**src/rtl/multicycle_sequencer_pkg.sv**
```systemverilog
// Shared RV32I control definitions: opcodes, sequencer state and encodings.
// Also imported by the combinational decoder.
package rv_pkg;

   localparam logic [6:0] OP_I_ALU  = 7'b0010011;
   localparam logic [6:0] OP_LOAD   = 7'b0000011;
   localparam logic [6:0] OP_STORE  = 7'b0100011;
   localparam logic [6:0] OP_R      = 7'b0110011;
   localparam logic [6:0] OP_BRANCH = 7'b1100011;
   localparam logic [6:0] OP_JAL    = 7'b1101111;
   localparam logic [6:0] OP_JALR   = 7'b1100111;
   localparam logic [6:0] OP_LUI    = 7'b0110111;
   localparam logic [6:0] OP_AUIPC  = 7'b0010111;

   typedef enum logic [2:0] {
      ST_FETCH  = 3'd0,
      ST_DECODE = 3'd1,
      ST_EXEC   = 3'd2,
      ST_MEM    = 3'd3,
      ST_WB     = 3'd4,
      ST_TRAP   = 3'd5
   } state_e;

   typedef enum logic [1:0] {
      PC_PLUS4 = 2'b00,
      PC_REL   = 2'b01,
      PC_JALR  = 2'b10
   } pc_sel_e;

   typedef enum logic [1:0] {
      CAUSE_NONE    = 2'b00,
      CAUSE_ILLEGAL = 2'b01,
      CAUSE_BUS     = 2'b10
   } trap_cause_e;

   // One-hot instruction class; all zero for an illegal encoding.
   typedef struct packed {
      logic r;
      logic i_alu;
      logic load;
      logic store;
      logic branch;
      logic jal;
      logic jalr;
      logic lui;
      logic auipc;
   } instr_class_t;

   function automatic logic writes_rd(input instr_class_t c);
      return c.r | c.i_alu | c.load | c.jal | c.jalr | c.lui | c.auipc;
   endfunction

endpackage

```
**src/rtl/multicycle_sequencer_if.sv**
```systemverilog
// Control/handshake bundle between the multicycle sequencer and the datapath/memories.
interface multicycle_sequencer_if #(
   parameter int CNT_W = 32
);

   logic [31:0]      instr;
   logic             imem_ready;
   logic             dmem_ready;
   logic             branch_taken;

   logic             imem_req;
   logic             ir_we;
   logic             dmem_req;
   logic             dmem_we;
   logic             reg_we;
   logic             pc_we;
   logic [1:0]       pc_sel;
   logic             retire;
   logic             trap;
   logic [1:0]       trap_cause;
   logic [CNT_W-1:0] instret;
   logic [2:0]       state;

   modport master (
      input  instr, imem_ready, dmem_ready, branch_taken,
      output imem_req, ir_we, dmem_req, dmem_we, reg_we, pc_we, pc_sel,
             retire, trap, trap_cause, instret, state
   );

   modport slave (
      output instr, imem_ready, dmem_ready, branch_taken,
      input  imem_req, ir_we, dmem_req, dmem_we, reg_we, pc_we, pc_sel,
             retire, trap, trap_cause, instret, state
   );

endinterface

```
**src/rtl/multicycle_sequencer_classifier.sv**
```systemverilog
// Combinational opcode classifier: one-hot instruction class plus illegal flag.
module opcode_classifier
   import rv_pkg::*;
(
   input  logic [6:0]   opcode,
   input  logic [2:0]   funct3,
   output instr_class_t cls,
   output logic         illegal
);

   // NOTE: every output gets a default before the case so no path leaves it unassigned (no latch).
   always_comb begin
      cls     = '0;
      illegal = 1'b0;
      unique case (opcode)
         OP_R:      cls.r      = 1'b1;
         OP_I_ALU:  cls.i_alu  = 1'b1;
         OP_LOAD:   cls.load   = 1'b1;
         OP_STORE:  cls.store  = 1'b1;
         OP_BRANCH: cls.branch = 1'b1;
         OP_JAL:    cls.jal    = 1'b1;
         OP_LUI:    cls.lui    = 1'b1;
         OP_AUIPC:  cls.auipc  = 1'b1;
         OP_JALR: begin
            // JALR is only defined with funct3 = 000.
            cls.jalr = (funct3 == 3'b000);
            illegal  = (funct3 != 3'b000);
         end
         default:   illegal    = 1'b1;
      endcase
   end

endmodule

```
**src/rtl/multicycle_sequencer.sv**
```systemverilog
// Multi-cycle RV32I control FSM: FETCH/DECODE/EXEC/MEM/WB phasing, memory
// handshakes, PC-update select, trap detection and retired-instruction count.
module multicycle_sequencer
   import rv_pkg::*;
#(
   parameter int MEM_TIMEOUT = 16,   // 1..255
   parameter int CNT_W       = 32
) (
   input  logic                   clk,
   input  logic                   rst,
   multicycle_sequencer_if.master bus
);

   localparam logic [7:0] MEM_LAST = 8'(MEM_TIMEOUT - 1);

   state_e           state_q, state_d;
   logic [7:0]       mem_cnt_q, mem_cnt_d;
   trap_cause_e      cause_q, cause_d;
   logic [CNT_W-1:0] instret_q, instret_d;

   instr_class_t     cls;
   logic             illegal;
   logic             rd_nonzero;

   logic             imem_req, ir_we, dmem_req, dmem_we, reg_we, pc_we, retire, trap;
   pc_sel_e          pc_sel;

   opcode_classifier u_classifier (
      .opcode  (bus.instr[6:0]),
      .funct3  (bus.instr[14:12]),
      .cls     (cls),
      .illegal (illegal)
   );

   assign rd_nonzero = |bus.instr[11:7];

   // NOTE: sequential state uses non-blocking assignments so every register samples pre-edge values.
   always_ff @(posedge clk) begin
      if (rst) begin
         state_q   <= ST_FETCH;
         mem_cnt_q <= '0;
         cause_q   <= CAUSE_NONE;
         instret_q <= '0;
      end else begin
         state_q   <= state_d;
         mem_cnt_q <= mem_cnt_d;
         cause_q   <= cause_d;
         instret_q <= instret_d;
      end
   end

   always_comb begin
      state_d   = state_q;
      mem_cnt_d = mem_cnt_q;
      cause_d   = cause_q;
      instret_d = instret_q;
      imem_req  = 1'b0;
      ir_we     = 1'b0;
      dmem_req  = 1'b0;
      dmem_we   = 1'b0;
      reg_we    = 1'b0;
      pc_we     = 1'b0;
      pc_sel    = PC_PLUS4;
      retire    = 1'b0;
      trap      = 1'b0;

      case (state_q)
         ST_FETCH: begin
            imem_req = 1'b1;
            if (bus.imem_ready) begin
               ir_we   = 1'b1;
               state_d = ST_DECODE;
            end
         end

         ST_DECODE: begin
            if (illegal) begin
               state_d = ST_TRAP;
               cause_d = CAUSE_ILLEGAL;
            end else begin
               state_d = ST_EXEC;
            end
         end

         ST_EXEC: begin
            mem_cnt_d = '0;
            state_d   = (cls.load || cls.store) ? ST_MEM : ST_WB;
         end

         ST_MEM: begin
            dmem_req = 1'b1;
            dmem_we  = cls.store;
            // A response in the last allowed cycle still completes the access.
            if (bus.dmem_ready) begin
               state_d = ST_WB;
            end else if (mem_cnt_q == MEM_LAST) begin
               state_d = ST_TRAP;
               cause_d = CAUSE_BUS;
            end else begin
               mem_cnt_d = mem_cnt_q + 8'd1;
            end
         end

         ST_WB: begin
            pc_we     = 1'b1;
            reg_we    = writes_rd(cls) && rd_nonzero;
            retire    = 1'b1;
            instret_d = instret_q + CNT_W'(1);
            state_d   = ST_FETCH;
            if (cls.jal || (cls.branch && bus.branch_taken)) begin
               pc_sel = PC_REL;
            end else if (cls.jalr) begin
               pc_sel = PC_JALR;
            end
         end

         ST_TRAP: begin
            trap = 1'b1;
         end

         default: begin
            // Encodings 6 and 7 are unreachable; treat a corrupted state as illegal.
            state_d = ST_TRAP;
            cause_d = CAUSE_ILLEGAL;
         end
      endcase
   end

   // Everything reads as zero while reset is held, even before the state register clears.
   assign bus.imem_req   = imem_req & ~rst;
   assign bus.ir_we      = ir_we    & ~rst;
   assign bus.dmem_req   = dmem_req & ~rst;
   assign bus.dmem_we    = dmem_we  & ~rst;
   assign bus.reg_we     = reg_we   & ~rst;
   assign bus.pc_we      = pc_we    & ~rst;
   assign bus.retire     = retire   & ~rst;
   assign bus.trap       = trap     & ~rst;
   assign bus.pc_sel     = rst ? 2'b00 : pc_sel;
   assign bus.trap_cause = rst ? 2'b00 : cause_q;
   assign bus.instret    = rst ? '0 : instret_q;
   assign bus.state      = rst ? 3'd0 : state_q;

endmodule

```
**src/flat_wrapper.sv**
```systemverilog
// flat-port wrapper written by rule: the top's interface ports become plain ports
module multicycle_sequencer_flat import rv_pkg::*;
#(
   parameter int MEM_TIMEOUT = 16,            
   parameter int CNT_W       = 32
)
  (clk, rst, bus_instr, bus_imem_ready, bus_dmem_ready, bus_branch_taken, bus_imem_req, bus_ir_we, bus_dmem_req, bus_dmem_we, bus_reg_we, bus_pc_we, bus_pc_sel, bus_retire, bus_trap, bus_trap_cause, bus_instret, bus_state);
  multicycle_sequencer_if #(.CNT_W(CNT_W)) bus_i ();
  input  logic clk;
  input  logic rst;
  input wire logic [$bits(bus_i.instr)-1:0] bus_instr;
  input wire logic [$bits(bus_i.imem_ready)-1:0] bus_imem_ready;
  input wire logic [$bits(bus_i.dmem_ready)-1:0] bus_dmem_ready;
  input wire logic [$bits(bus_i.branch_taken)-1:0] bus_branch_taken;
  output wire logic [$bits(bus_i.imem_req)-1:0] bus_imem_req;
  output wire logic [$bits(bus_i.ir_we)-1:0] bus_ir_we;
  output wire logic [$bits(bus_i.dmem_req)-1:0] bus_dmem_req;
  output wire logic [$bits(bus_i.dmem_we)-1:0] bus_dmem_we;
  output wire logic [$bits(bus_i.reg_we)-1:0] bus_reg_we;
  output wire logic [$bits(bus_i.pc_we)-1:0] bus_pc_we;
  output wire logic [$bits(bus_i.pc_sel)-1:0] bus_pc_sel;
  output wire logic [$bits(bus_i.retire)-1:0] bus_retire;
  output wire logic [$bits(bus_i.trap)-1:0] bus_trap;
  output wire logic [$bits(bus_i.trap_cause)-1:0] bus_trap_cause;
  output wire logic [$bits(bus_i.instret)-1:0] bus_instret;
  output wire logic [$bits(bus_i.state)-1:0] bus_state;
  assign bus_i.instr = bus_instr;
  assign bus_i.imem_ready = bus_imem_ready;
  assign bus_i.dmem_ready = bus_dmem_ready;
  assign bus_i.branch_taken = bus_branch_taken;
  assign bus_imem_req = bus_i.imem_req;
  assign bus_ir_we = bus_i.ir_we;
  assign bus_dmem_req = bus_i.dmem_req;
  assign bus_dmem_we = bus_i.dmem_we;
  assign bus_reg_we = bus_i.reg_we;
  assign bus_pc_we = bus_i.pc_we;
  assign bus_pc_sel = bus_i.pc_sel;
  assign bus_retire = bus_i.retire;
  assign bus_trap = bus_i.trap;
  assign bus_trap_cause = bus_i.trap_cause;
  assign bus_instret = bus_i.instret;
  assign bus_state = bus_i.state;
  multicycle_sequencer #(.MEM_TIMEOUT(MEM_TIMEOUT), .CNT_W(CNT_W)) u_core (.clk(clk), .rst(rst), .bus(bus_i));
endmodule
```
**config.mk**
```make
export PLATFORM = ihp-sg13g2
export DESIGN_NAME = multicycle_sequencer_flat
export DESIGN_NICKNAME = d
export VERILOG_FILES = /design/src/rtl/multicycle_sequencer_pkg.sv /design/src/rtl/multicycle_sequencer_if.sv /design/src/rtl/multicycle_sequencer_classifier.sv /design/src/rtl/multicycle_sequencer.sv /design/src/flat_wrapper.sv
export SDC_FILE = /design/constraint.sdc
export NUM_CORES = 1
export LEC_CHECK = 0
export ABC_AREA = 1
export BUFFER_PORTS_ARGS = -buffer_cell sg13g2_buf_2
export CAP_MARGIN = 15
export CORE_ASPECT_RATIO = 1.5
export CORE_UTILIZATION = 40
export CTS_BUF_LIST = sg13g2_buf_4 sg13g2_buf_8
export DETAILED_ROUTE_END_ITERATION = 10
export MAX_ROUTING_LAYER = Metal4
export PLACE_DENSITY = 0.74
export SYNTH_ARGS = -nofsm -noshare
export SYNTH_HDL_FRONTEND = slang
export SYNTH_SLANG_ARGS = --single-unit
```
**constraint.sdc**
```tcl
create_clock -name clk -period 3.42 [get_ports clk]
set_clock_uncertainty 0.1 [all_clocks]
set_input_delay 0.171 -clock clk [delete_from_list [all_inputs] [get_ports clk]]
set_output_delay 0.171 -clock clk [all_outputs]
set_load 0.01 [all_outputs]
```
==> out/metrics.cfg, run 1 <==
[synth]
synth_area_leader_cell=dfrbpq_1
synth_top_area_share_pct=46.57
synth_top_flop_cell=dfrbpq_1
yosysMostFrequentCell=nor2_1
synth-seq-cells=45
avgSynthCellArea_um2=13.00
seq_area_frac_synth_pct=46.57
synth_area_leaders=dfrbpq_1 (47%), nor2_1 (10%), nand2_1 (8.4%)
yosys-top-cells-count=nor2_1 (68), inv_1 (62), nand2_1 (55), dfrbpq_1 (45)
syn_area_um2=4734
synth.distinct_cells=25
yosysWarnings=1
synth_cells=364

[setup_path]
path_class=reg2reg
r2r_slack_ns=1.56
worstSetupStartpoint=u_core.state_q[1]
cp.required_ns=3.44
r2r_cells=12
slowest_delay_ns=0.24
critical-path-top-delay-family=simple AND/OR/NAND/NOR gates
crit_chain=nor2_2 > nand2_2 > nor3_2 > nand2_2 > nor2_2 > nand2_2 > nor2_2 > nand3_1 > nor3_2 > nand4_1 > nand2_1 > nor2b_2
crit_slowest_cell=dfrbpq_1
crit_buf_inv=0
rr_startpoint=u_core.state_q[1]
critPathMaxFanout=7
start_kind=register
cp-endpoint=u_core.instret_q[18]
cp.arrival_ns=1.88
r2r_end=u_core.instret_q[18]
cp.depth=12
worstSetupEndpointType=register

[sta]
clock.fmax_mhz=538.7
setup-tns-final_ns=0
slew_headroom_pct=90.45
worst_pin_slew_ns=0.2394
finalHoldViolCount=0
fanout_violations=0
min_period_over_period_pct=54.27
min_period_ns=1.856
setup_viol_count_final=0
slew_viol_final=0
hold_ws_ns=0.02385
fin_ws_ns=1.564
rsz0062_at_grt=false

[power_and_ir_drop]
peakVddDrop_uv=3132
combPwrFrac_pct=10.2
seqPwrFrac_pct=69.3
p_total_uw=1068
p_leak_uw=0.3553
cell_internal_pwr_uw=868.1
p_per_area_nw_per_um2=183.2
power_frac_clock_pct=20.5
p_sw_share_pct=18.68
p_switching_uw=199.5

[cts]
clock_sinks=45
h-tree-depth=3
post_cts_resize_count=0
cts_tree=done
clockRootBuffer=buf_4
cts_buffer_depth=2
cts_inserted_buffers=9
clkTransAtPathRegs_ns=0.05
post_cts.repair.setup_buffers=0
hold_buffers=0
clk_latency_ns=0.23

[routing]
wl_per_cell_um=18.25
drcViolationCount=0
vias_per_cell=5.063
wl_um=8944
drt_iter0_drc=124
first_pass_iters=4
vias=2481
ant_nets=0

[place]
globalplace.congestion=0.5756
hpwl_um=7486
io_buffers=66
dp_slack_ns=1.568

[layout]
area_delta_synth_final_pct=23.11
layout-drive-gt1-share_pct=18.98
antenna_cells=0
nets=526
fin_util_pct=51.34

[die]
chipHeight_um=168.2
die_w_um=123.8
core_um2=11350
tap_cells=0
io_pins=84
num_rows=34
dieArea_um2=20830
start_util_pct=41.70

[run_status]
outcome=completed

[global_routing]
grt_pass1_wl_um=14310
grt_max_degree=9
first_global_vias=2427
grt_antenna_before_repair=0
track_usage_pct=8.381
grt.overflow.total=0

[worst_hold_path]
hold_path_class=in2reg

[job]
max_cap_viol_count=0

power groups by stage:
stage / sequential [uW] / combinational [uW] / clock (uW)
floorplan: 747 / 70.5 / 0
global placement: 750 / 105 / 0
detailed placement: 750 / 107 / 0
CTS: 740 / 107 / 227
global route: 740 / 122 / 245
finish: 740 / 108 / 219
metal layers:
metal,vias up,GRT usage (%),wire length [um]
Metal2,1043,18.43,5661
Metal5,-,-,0
Metal3,54,7.136,2992
Metal1,1384,-,-
Metal4,0,0,289
worst register-to-register path: stages (launching register included):
cell and delay [ns]:
dfrbpq_1 0.24, nor2_2 0.10, nand2_2 0.07, nor3_2 0.12, nand2_2 0.08, nor2_2 0.10, nand2_2 0.07, nor2_2 0.10
nand3_1 0.18, nor3_2 0.24, nand4_1 0.21, nand2_1 0.09, nor2b_2 0.04
state kept, by name, indices dropped and copies added (netlist names):
signal	count
u_core.mem_cnt_q	8
u_core.cause_q	2
u_core.state_q	3
u_core.instret_q	32
placed cells by master (no fill, tap or decap), drive strengths merged:
master  netlist  final
nor2         75     75
nand4         4      4
inv          63     66
nor2b        14     14
nor3         34     34
and3          2      2
nand3        11     11
a22oi         1      1
a21oi        29     29
o21ai         5      5
buf           9     88
tiehi         1     45
nand2        59     59
or2           1      1
and2          2      2
nand3b        1      1
a221oi        3      3
dfrbpq       45     45
nor4          4      4
nand2b        1      1
cell type report:
class,instances,area (um2)
clock buffer,9,130.6
fill,719,5523
sequential,45,2205
clock inverter,3,16.33
multi-input combinational,246,2112
timing repair buffer,79,693.1
inverter,63,344.7
tie,45,326.6
metrics by stage:
| stage | instances | area (um2) |
|---|---|---|
| after floorplan | 408 | 5053 |
| after global placement | 478 | 5681 |
| after detailed placement | 478 | 5681 |
| after CTS | 490 | 5828 |
| after global routing | 490 | 5828 |
| final | 490 | 5828 |
worst min-delay path by stage:
stage	startpoint	slack, ns	to	depth (start not counted)
2_1_floorplan	u_core.mem_cnt_q[1]	0.16	u_core.mem_cnt_q[1]	2
3_3_place_gp	u_core.mem_cnt_q[2]	0.17	u_core.mem_cnt_q[2]	2
3_5_place_dp	u_core.mem_cnt_q[3]	0.19	u_core.mem_cnt_q[3]	2
4_1_cts	rst	0.02	u_core.cause_q[1]	2
5_1_grt	rst	0.01	u_core.cause_q[1]	2
6_report	rst	0.02	u_core.cause_q[1]	2
kinds of logic (layout without fill, tap and decap cells):
kind of cell	after synthesis	in the layout	synth area share, %
simple gates	208	208	36.95
buf+inv	72	154	8.662
flops	45	45	46.57
compound gates	38	38	7.665
other cells	1	45	0.1533
Note: power is estimated with default switching activity, not from simulation.
==> run 2: changes to the inputs <==
Settings changed: PLACE_DENSITY 0.74 to 0.77.
Clock period 3.42 ns to 1.7 ns, I/O delays scaled along.
==> out/metrics.cfg, run 2 (same netlist as run 1, synthesis figures left out) <==
[run_status]
outcome=completed

[place]
io_buffers=66
globalplace.congestion=0.5722
hpwl_um=7676

[sta]
finalHoldViolCount=0
worst_pin_slew_ns=0.2304
fanout_violations=0
slew_headroom_pct=90.81
hold_ws_ns=0.1144
min_period_ns=1.647
slew_viol_final=0
setup_viol_count_final=0
min_period_over_period_pct=96.90
rsz0062_at_grt=true
clock.fmax_mhz=607.1

[global_routing]
metal2_usage_pct=18.97
metal3_usage_pct=7.422
grt_antenna_before_repair=0
first_global_vias=2522
track_usage_pct=8.699
gr-usage-metal4_pct=0.1357
grt.overflow.total=0
grt_max_degree=9
top_usage_layer=Metal2
grt_pass1_wl_um=14750

[die]
chipHeight_um=168.2
tap_cells=0
dieArea_um2=20830
num_rows=34
core_um2=11350
die_w_um=123.8
io_pins=84
start_util_pct=41.70

[power_and_ir_drop]
p_per_area_nw_per_um2=353.9
p_total_uw=2163
peakVddDrop_uv=3460
p_leak_uw=0.3428

[setup_path]
start_kind=register
worstSetupEndpointType=register
cp.arrival_ns=1.66
path_class=reg2reg
rr_startpoint=u_core.instret_q[14]
critPathMaxFanout=4
r2r_end=u_core.instret_q[31]
r2r_cells=12
r2r_slack_ns=0.05
cp.required_ns=1.71

[cts]
clk_latency_ns=0.23
cts_buffer_depth=2
h-tree-depth=3
clkTransAtPathRegs_ns=0.04
cts_inserted_buffers=9
cts_tree=done
clock_sinks=45
clockRootBuffer=buf_4

[routing]
drt_iter0_drc=170
ant_nets=0
vias_per_cell=5.122
drcViolationCount=0
vias=2638
first_pass_iters=5
wl_um=9432
wl_per_cell_um=18.31

[layout]
antenna_cells=0
layout_commonest_cell=buf_2
area_delta_synth_final_pct=29.13
nets=551
reg_top3=u_core.instret_q: 32 flops, u_core.mem_cnt_q: 8 flops, u_core.state_q: 3 flops
layout-drive-gt1-share_pct=23.30
largest_reg_flops=32
top_register=u_core.instret_q
layout_common_cells=buf_2 (70), inv_1 (63), nor2_1 (62), nand2_1 (50), tiehi (45)

[worst_hold_path]
min_from=bus_instr[4]
hold-path-endpoint=u_core.state_q[1]
whs_path_depth=4
hold_path_class=in2reg

[job]
max_cap_viol_count=0

==> run 2: cell count changes in the layout (fill, tap and decap cells not counted), moves of 2 or more <==
cell           before  now
nor3_2              5    7
buf_1              13   31
nor2_1             68   62
inv_1              65   63
inv_2               1    3
nor2_2              7   13
dfrbpq_1           45   38
dfrbpq_2            0    7
nor3_1             29   27
nand2_2             4    9
buf_2              66   70
nand2_1            55   50
dlygate4sd3_1       0    2
==> run 2: how the worst max path moves through the flow <==
stage	startpoint	cells past startpoint	slack (ns)	end
3_5_place_dp	u_core.state_q[2]	11	0.05	u_core.instret_q[31]
3_3_place_gp	u_core.state_q[0]	12	0.09	u_core.instret_q[18]
2_1_floorplan	u_core.state_q[1]	12	0.16	u_core.instret_q[18]
5_1_grt	u_core.state_q[2]	12	-0.11	u_core.instret_q[31]
4_1_cts	u_core.state_q[2]	11	0.03	u_core.instret_q[31]
6_report	u_core.instret_q[14]	12	0.05	u_core.instret_q[31]
==> run 2: layout make-up <==
type | instances | area, um2
Multi-Input combinational cell | 246 | 2166
Sequential cell | 45 | 2217
Timing Repair Buffer | 104 | 907.2
Clock inverter | 3 | 16.33
Tie cell | 45 | 326.6
Inverter | 63 | 348.4
Clock buffer | 9 | 130.6
Fill cell | 712 | 5238
==> run 2: routing by layer <==
layer   up-vias  routed length [um]
Metal5        -                   0
Metal4        0                 328
Metal3       63                3045
Metal2     1142                6057
Metal1     1433                   -
==> run 2: worst max-delay path, cell delays in order (launching register included) <==
cell,delay [ns]
dfrbpq_2,0.20
nand2_1,0.08
nor2_2,0.08
nand2_2,0.07
nor2_2,0.08
nand4_1,0.19
nor3_2,0.16
nand3_1,0.12
buf_4,0.10
nor3_2,0.15
nand2_2,0.07
nand2_1,0.04
nor2b_1,0.08
==> run 2: through the flow <==
step / area [um2] / setup TNS [ns] / worst slack (ns) / std cells / util [%]
2_1_floorplan: 5053 / 0 / 0.1595 / 408 / -
3_3_place_gp: 5784 / 0 / 0.08912 / 492 / 50.96
3_5_place_dp: 5784 / 0 / 0.05072 / 492 / 50.96
4_1_cts: 5964 / 0 / 0.03125 / 506 / 52.54
5_1_grt: 6113 / -0.3606 / -0.1124 / 515 / 53.85
6_report: 6113 / 0 / 0.05269 / 515 / 53.85
==> run 2: timing repair <==
action | in CTS | in global routing
hold buffers | 2 | 0
hold endpoints to repair | 3 | 0
gates resized for setup | 0 | 24
setup endpoints to repair | 0 | 18
setup buffers | 0 | 9
==> run 2: power by group <==
group,total (uW),switching [uW],internal [uW]
clock,432,232,200
sequential,1490,15.7,1470
combinational,243,151,91.2
total,2160,399,1760
==> run 3: changes to the inputs <==
Settings changed: CAP_MARGIN 15 to 20, CELL_PAD_IN_SITES_DETAIL_PLACEMENT from default to 1, CELL_PAD_IN_SITES_GLOBAL_PLACEMENT from default to 1, CORE_UTILIZATION 40 to 36.
==> out/metrics.cfg, run 3 (same netlist as run 1, synthesis figures left out) <==
[run_status]
outcome=completed

[sta]
slew_headroom_pct=91.25
slew_viol_final=0
hold_ws_ns=0.03321
finalHoldViolCount=0
clock.fmax_mhz=622.0
min_period_ns=1.608
setup_viol_count_final=0
fanout_violations=0
fin_ws_ns=0.09237
rsz0062_at_grt=true
worst_pin_slew_ns=0.2193
min_period_over_period_pct=94.57

[layout]
layout-drive-gt1-share_pct=22.05
layout_common_cells=buf_2 (67), inv_1 (64), nor2_1 (62), nand2_1 (53)
fillers=997
design_area_um2=6174
reg_top3=u_core.instret_q: 32 flops, u_core.mem_cnt_q: 8 flops, u_core.state_q: 3 flops
antenna_cells=0
layout_commonest_cell=buf_2
top_register=u_core.instret_q
fin_util_pct=48.73
largest_reg_flops=32
nets=562
area_delta_synth_final_pct=30.43
fin_cells=526

[place]
place_area_um2=5857
io_buffers=66
globalplace.congestion=0.5805
placed_cells=500
dp_slack_ns=0.01782
hpwl_um=8501

[routing]
wl_per_cell_um=19.80
ant_nets=0
wirelength_metal2_um=6832
wl_um=10410
metal4_length_um=256
wl_metal3_um=3326
vias=2586
drt_iter0_drc=115
vias_per_cell=4.916
first_pass_iters=4
drcViolationCount=0

[die]
tap_cells=0
core_um2=12670
dieArea_um2=22570
chipHeight_um=175.4
num_rows=36
die_w_um=128.6
start_util_pct=37.36
io_pins=84

[cts]
cts_buffer_depth=2
cts_inserted_buffers=9
clkTransAtPathRegs_ns=0.05
clock_sinks=45
h-tree-depth=3
clockRootBuffer=buf_4
cts_tree=done
clk_latency_ns=0.23

[setup_path]
crit_chain=nand2_1 > nor2_2 > nand2_2 > nor2_2 > nand4_1 > buf_2 > nor3_2 > nand3_1 > buf_4 > nor3_2 > nand2_2 > nand2_1 > nor2b_1
cp.arrival_ns=1.61
slowest_delay_ns=0.21
critical-path-top-delay-family=simple AND/OR/NAND/NOR gates
cp.required_ns=1.71
crit_slowest_cell=dfrbpq_2
path_class=reg2reg
start_kind=register
critPathMaxFanout=4
crit_buf_inv=2
worstSetupEndpointType=register

[global_routing]
first_global_vias=2606
grt_max_degree=9
grt_pass1_wl_um=16230
grt.overflow.total=0
grt_antenna_before_repair=0
track_usage_pct=8.826

[power_and_ir_drop]
p_leak_uw=0.3651
p_per_area_nw_per_um2=354.3
peakVddDrop_uv=4187

[job]
max_cap_viol_count=0

[worst_hold_path]
hold_path_class=in2reg

## run 3: cell type report
class | instances | area (um2) | area share (%)
Tie cell | 45 | 326.6 | 5.289
Sequential cell | 45 | 2224 | 36.03
Multi-Input combinational cell | 246 | 2141 | 34.68
Inverter | 63 | 346.6 | 5.613
Clock buffer | 9 | 130.6 | 2.116
Timing Repair Buffer | 115 | 988.8 | 16.02
Clock inverter | 3 | 16.33 | 0.2645
## run 3: worst paths after layout
check / from / to / slack (ns) / cells after the start
setup reg to reg: u_core.instret_q[14] / u_core.instret_q[31] / 0.09 / 13
setup / recovery: u_core.instret_q[14] / u_core.instret_q[31] / 0.09 / 13
hold reg to reg: u_core.instret_q[0] / u_core.instret_q[0] / 0.19 / 1
hold / removal: rst / u_core.state_q[1] / 0.03 / 3
## run 3: worst min-delay path, cell delays in order
cell    delay [ns]
buf_2         0.09
buf_1         0.11
nor2_1        0.04
## run 3: metal layers
| metal | track usage [%] | part of all wire [%] | up-vias |
|---|---|---|---|
| Metal1 | - | - | 1472 |
| Metal2 | 18.74 | 66 | 1073 |
| Metal3 | 7.949 | 32 | 41 |
| Metal4 | 0 | 2.5 | 0 |
| Metal5 | - | 0 | - |
## run 3: where the power goes
group	total (uW)	internal [uW]	switching, uW
combinational	251	94.1	156
sequential	1490	1470	16.2
clock	448	200	247
## run 3: timing repair
| item | 4_1_cts | 5_1_grt |
|---|---|---|
| setup endpoints to repair | 1 | 14 |
| hold buffers | 1 | 0 |
| setup buffers | 1 | 12 |
| endpoints found under the hold margin | 1 | 0 |
| resized for setup | 0 | 20 |
| pin swaps | 1 | 8 |
## run 3: through the flow
step | setup TNS [ns] | power (uW)
finish | 0 | 2188
global route | -0.2615 | 2280
CTS | 0 | 2192
detailed placement | 0 | 1744
global placement | 0 | 1736
floorplan | 0 | 1645
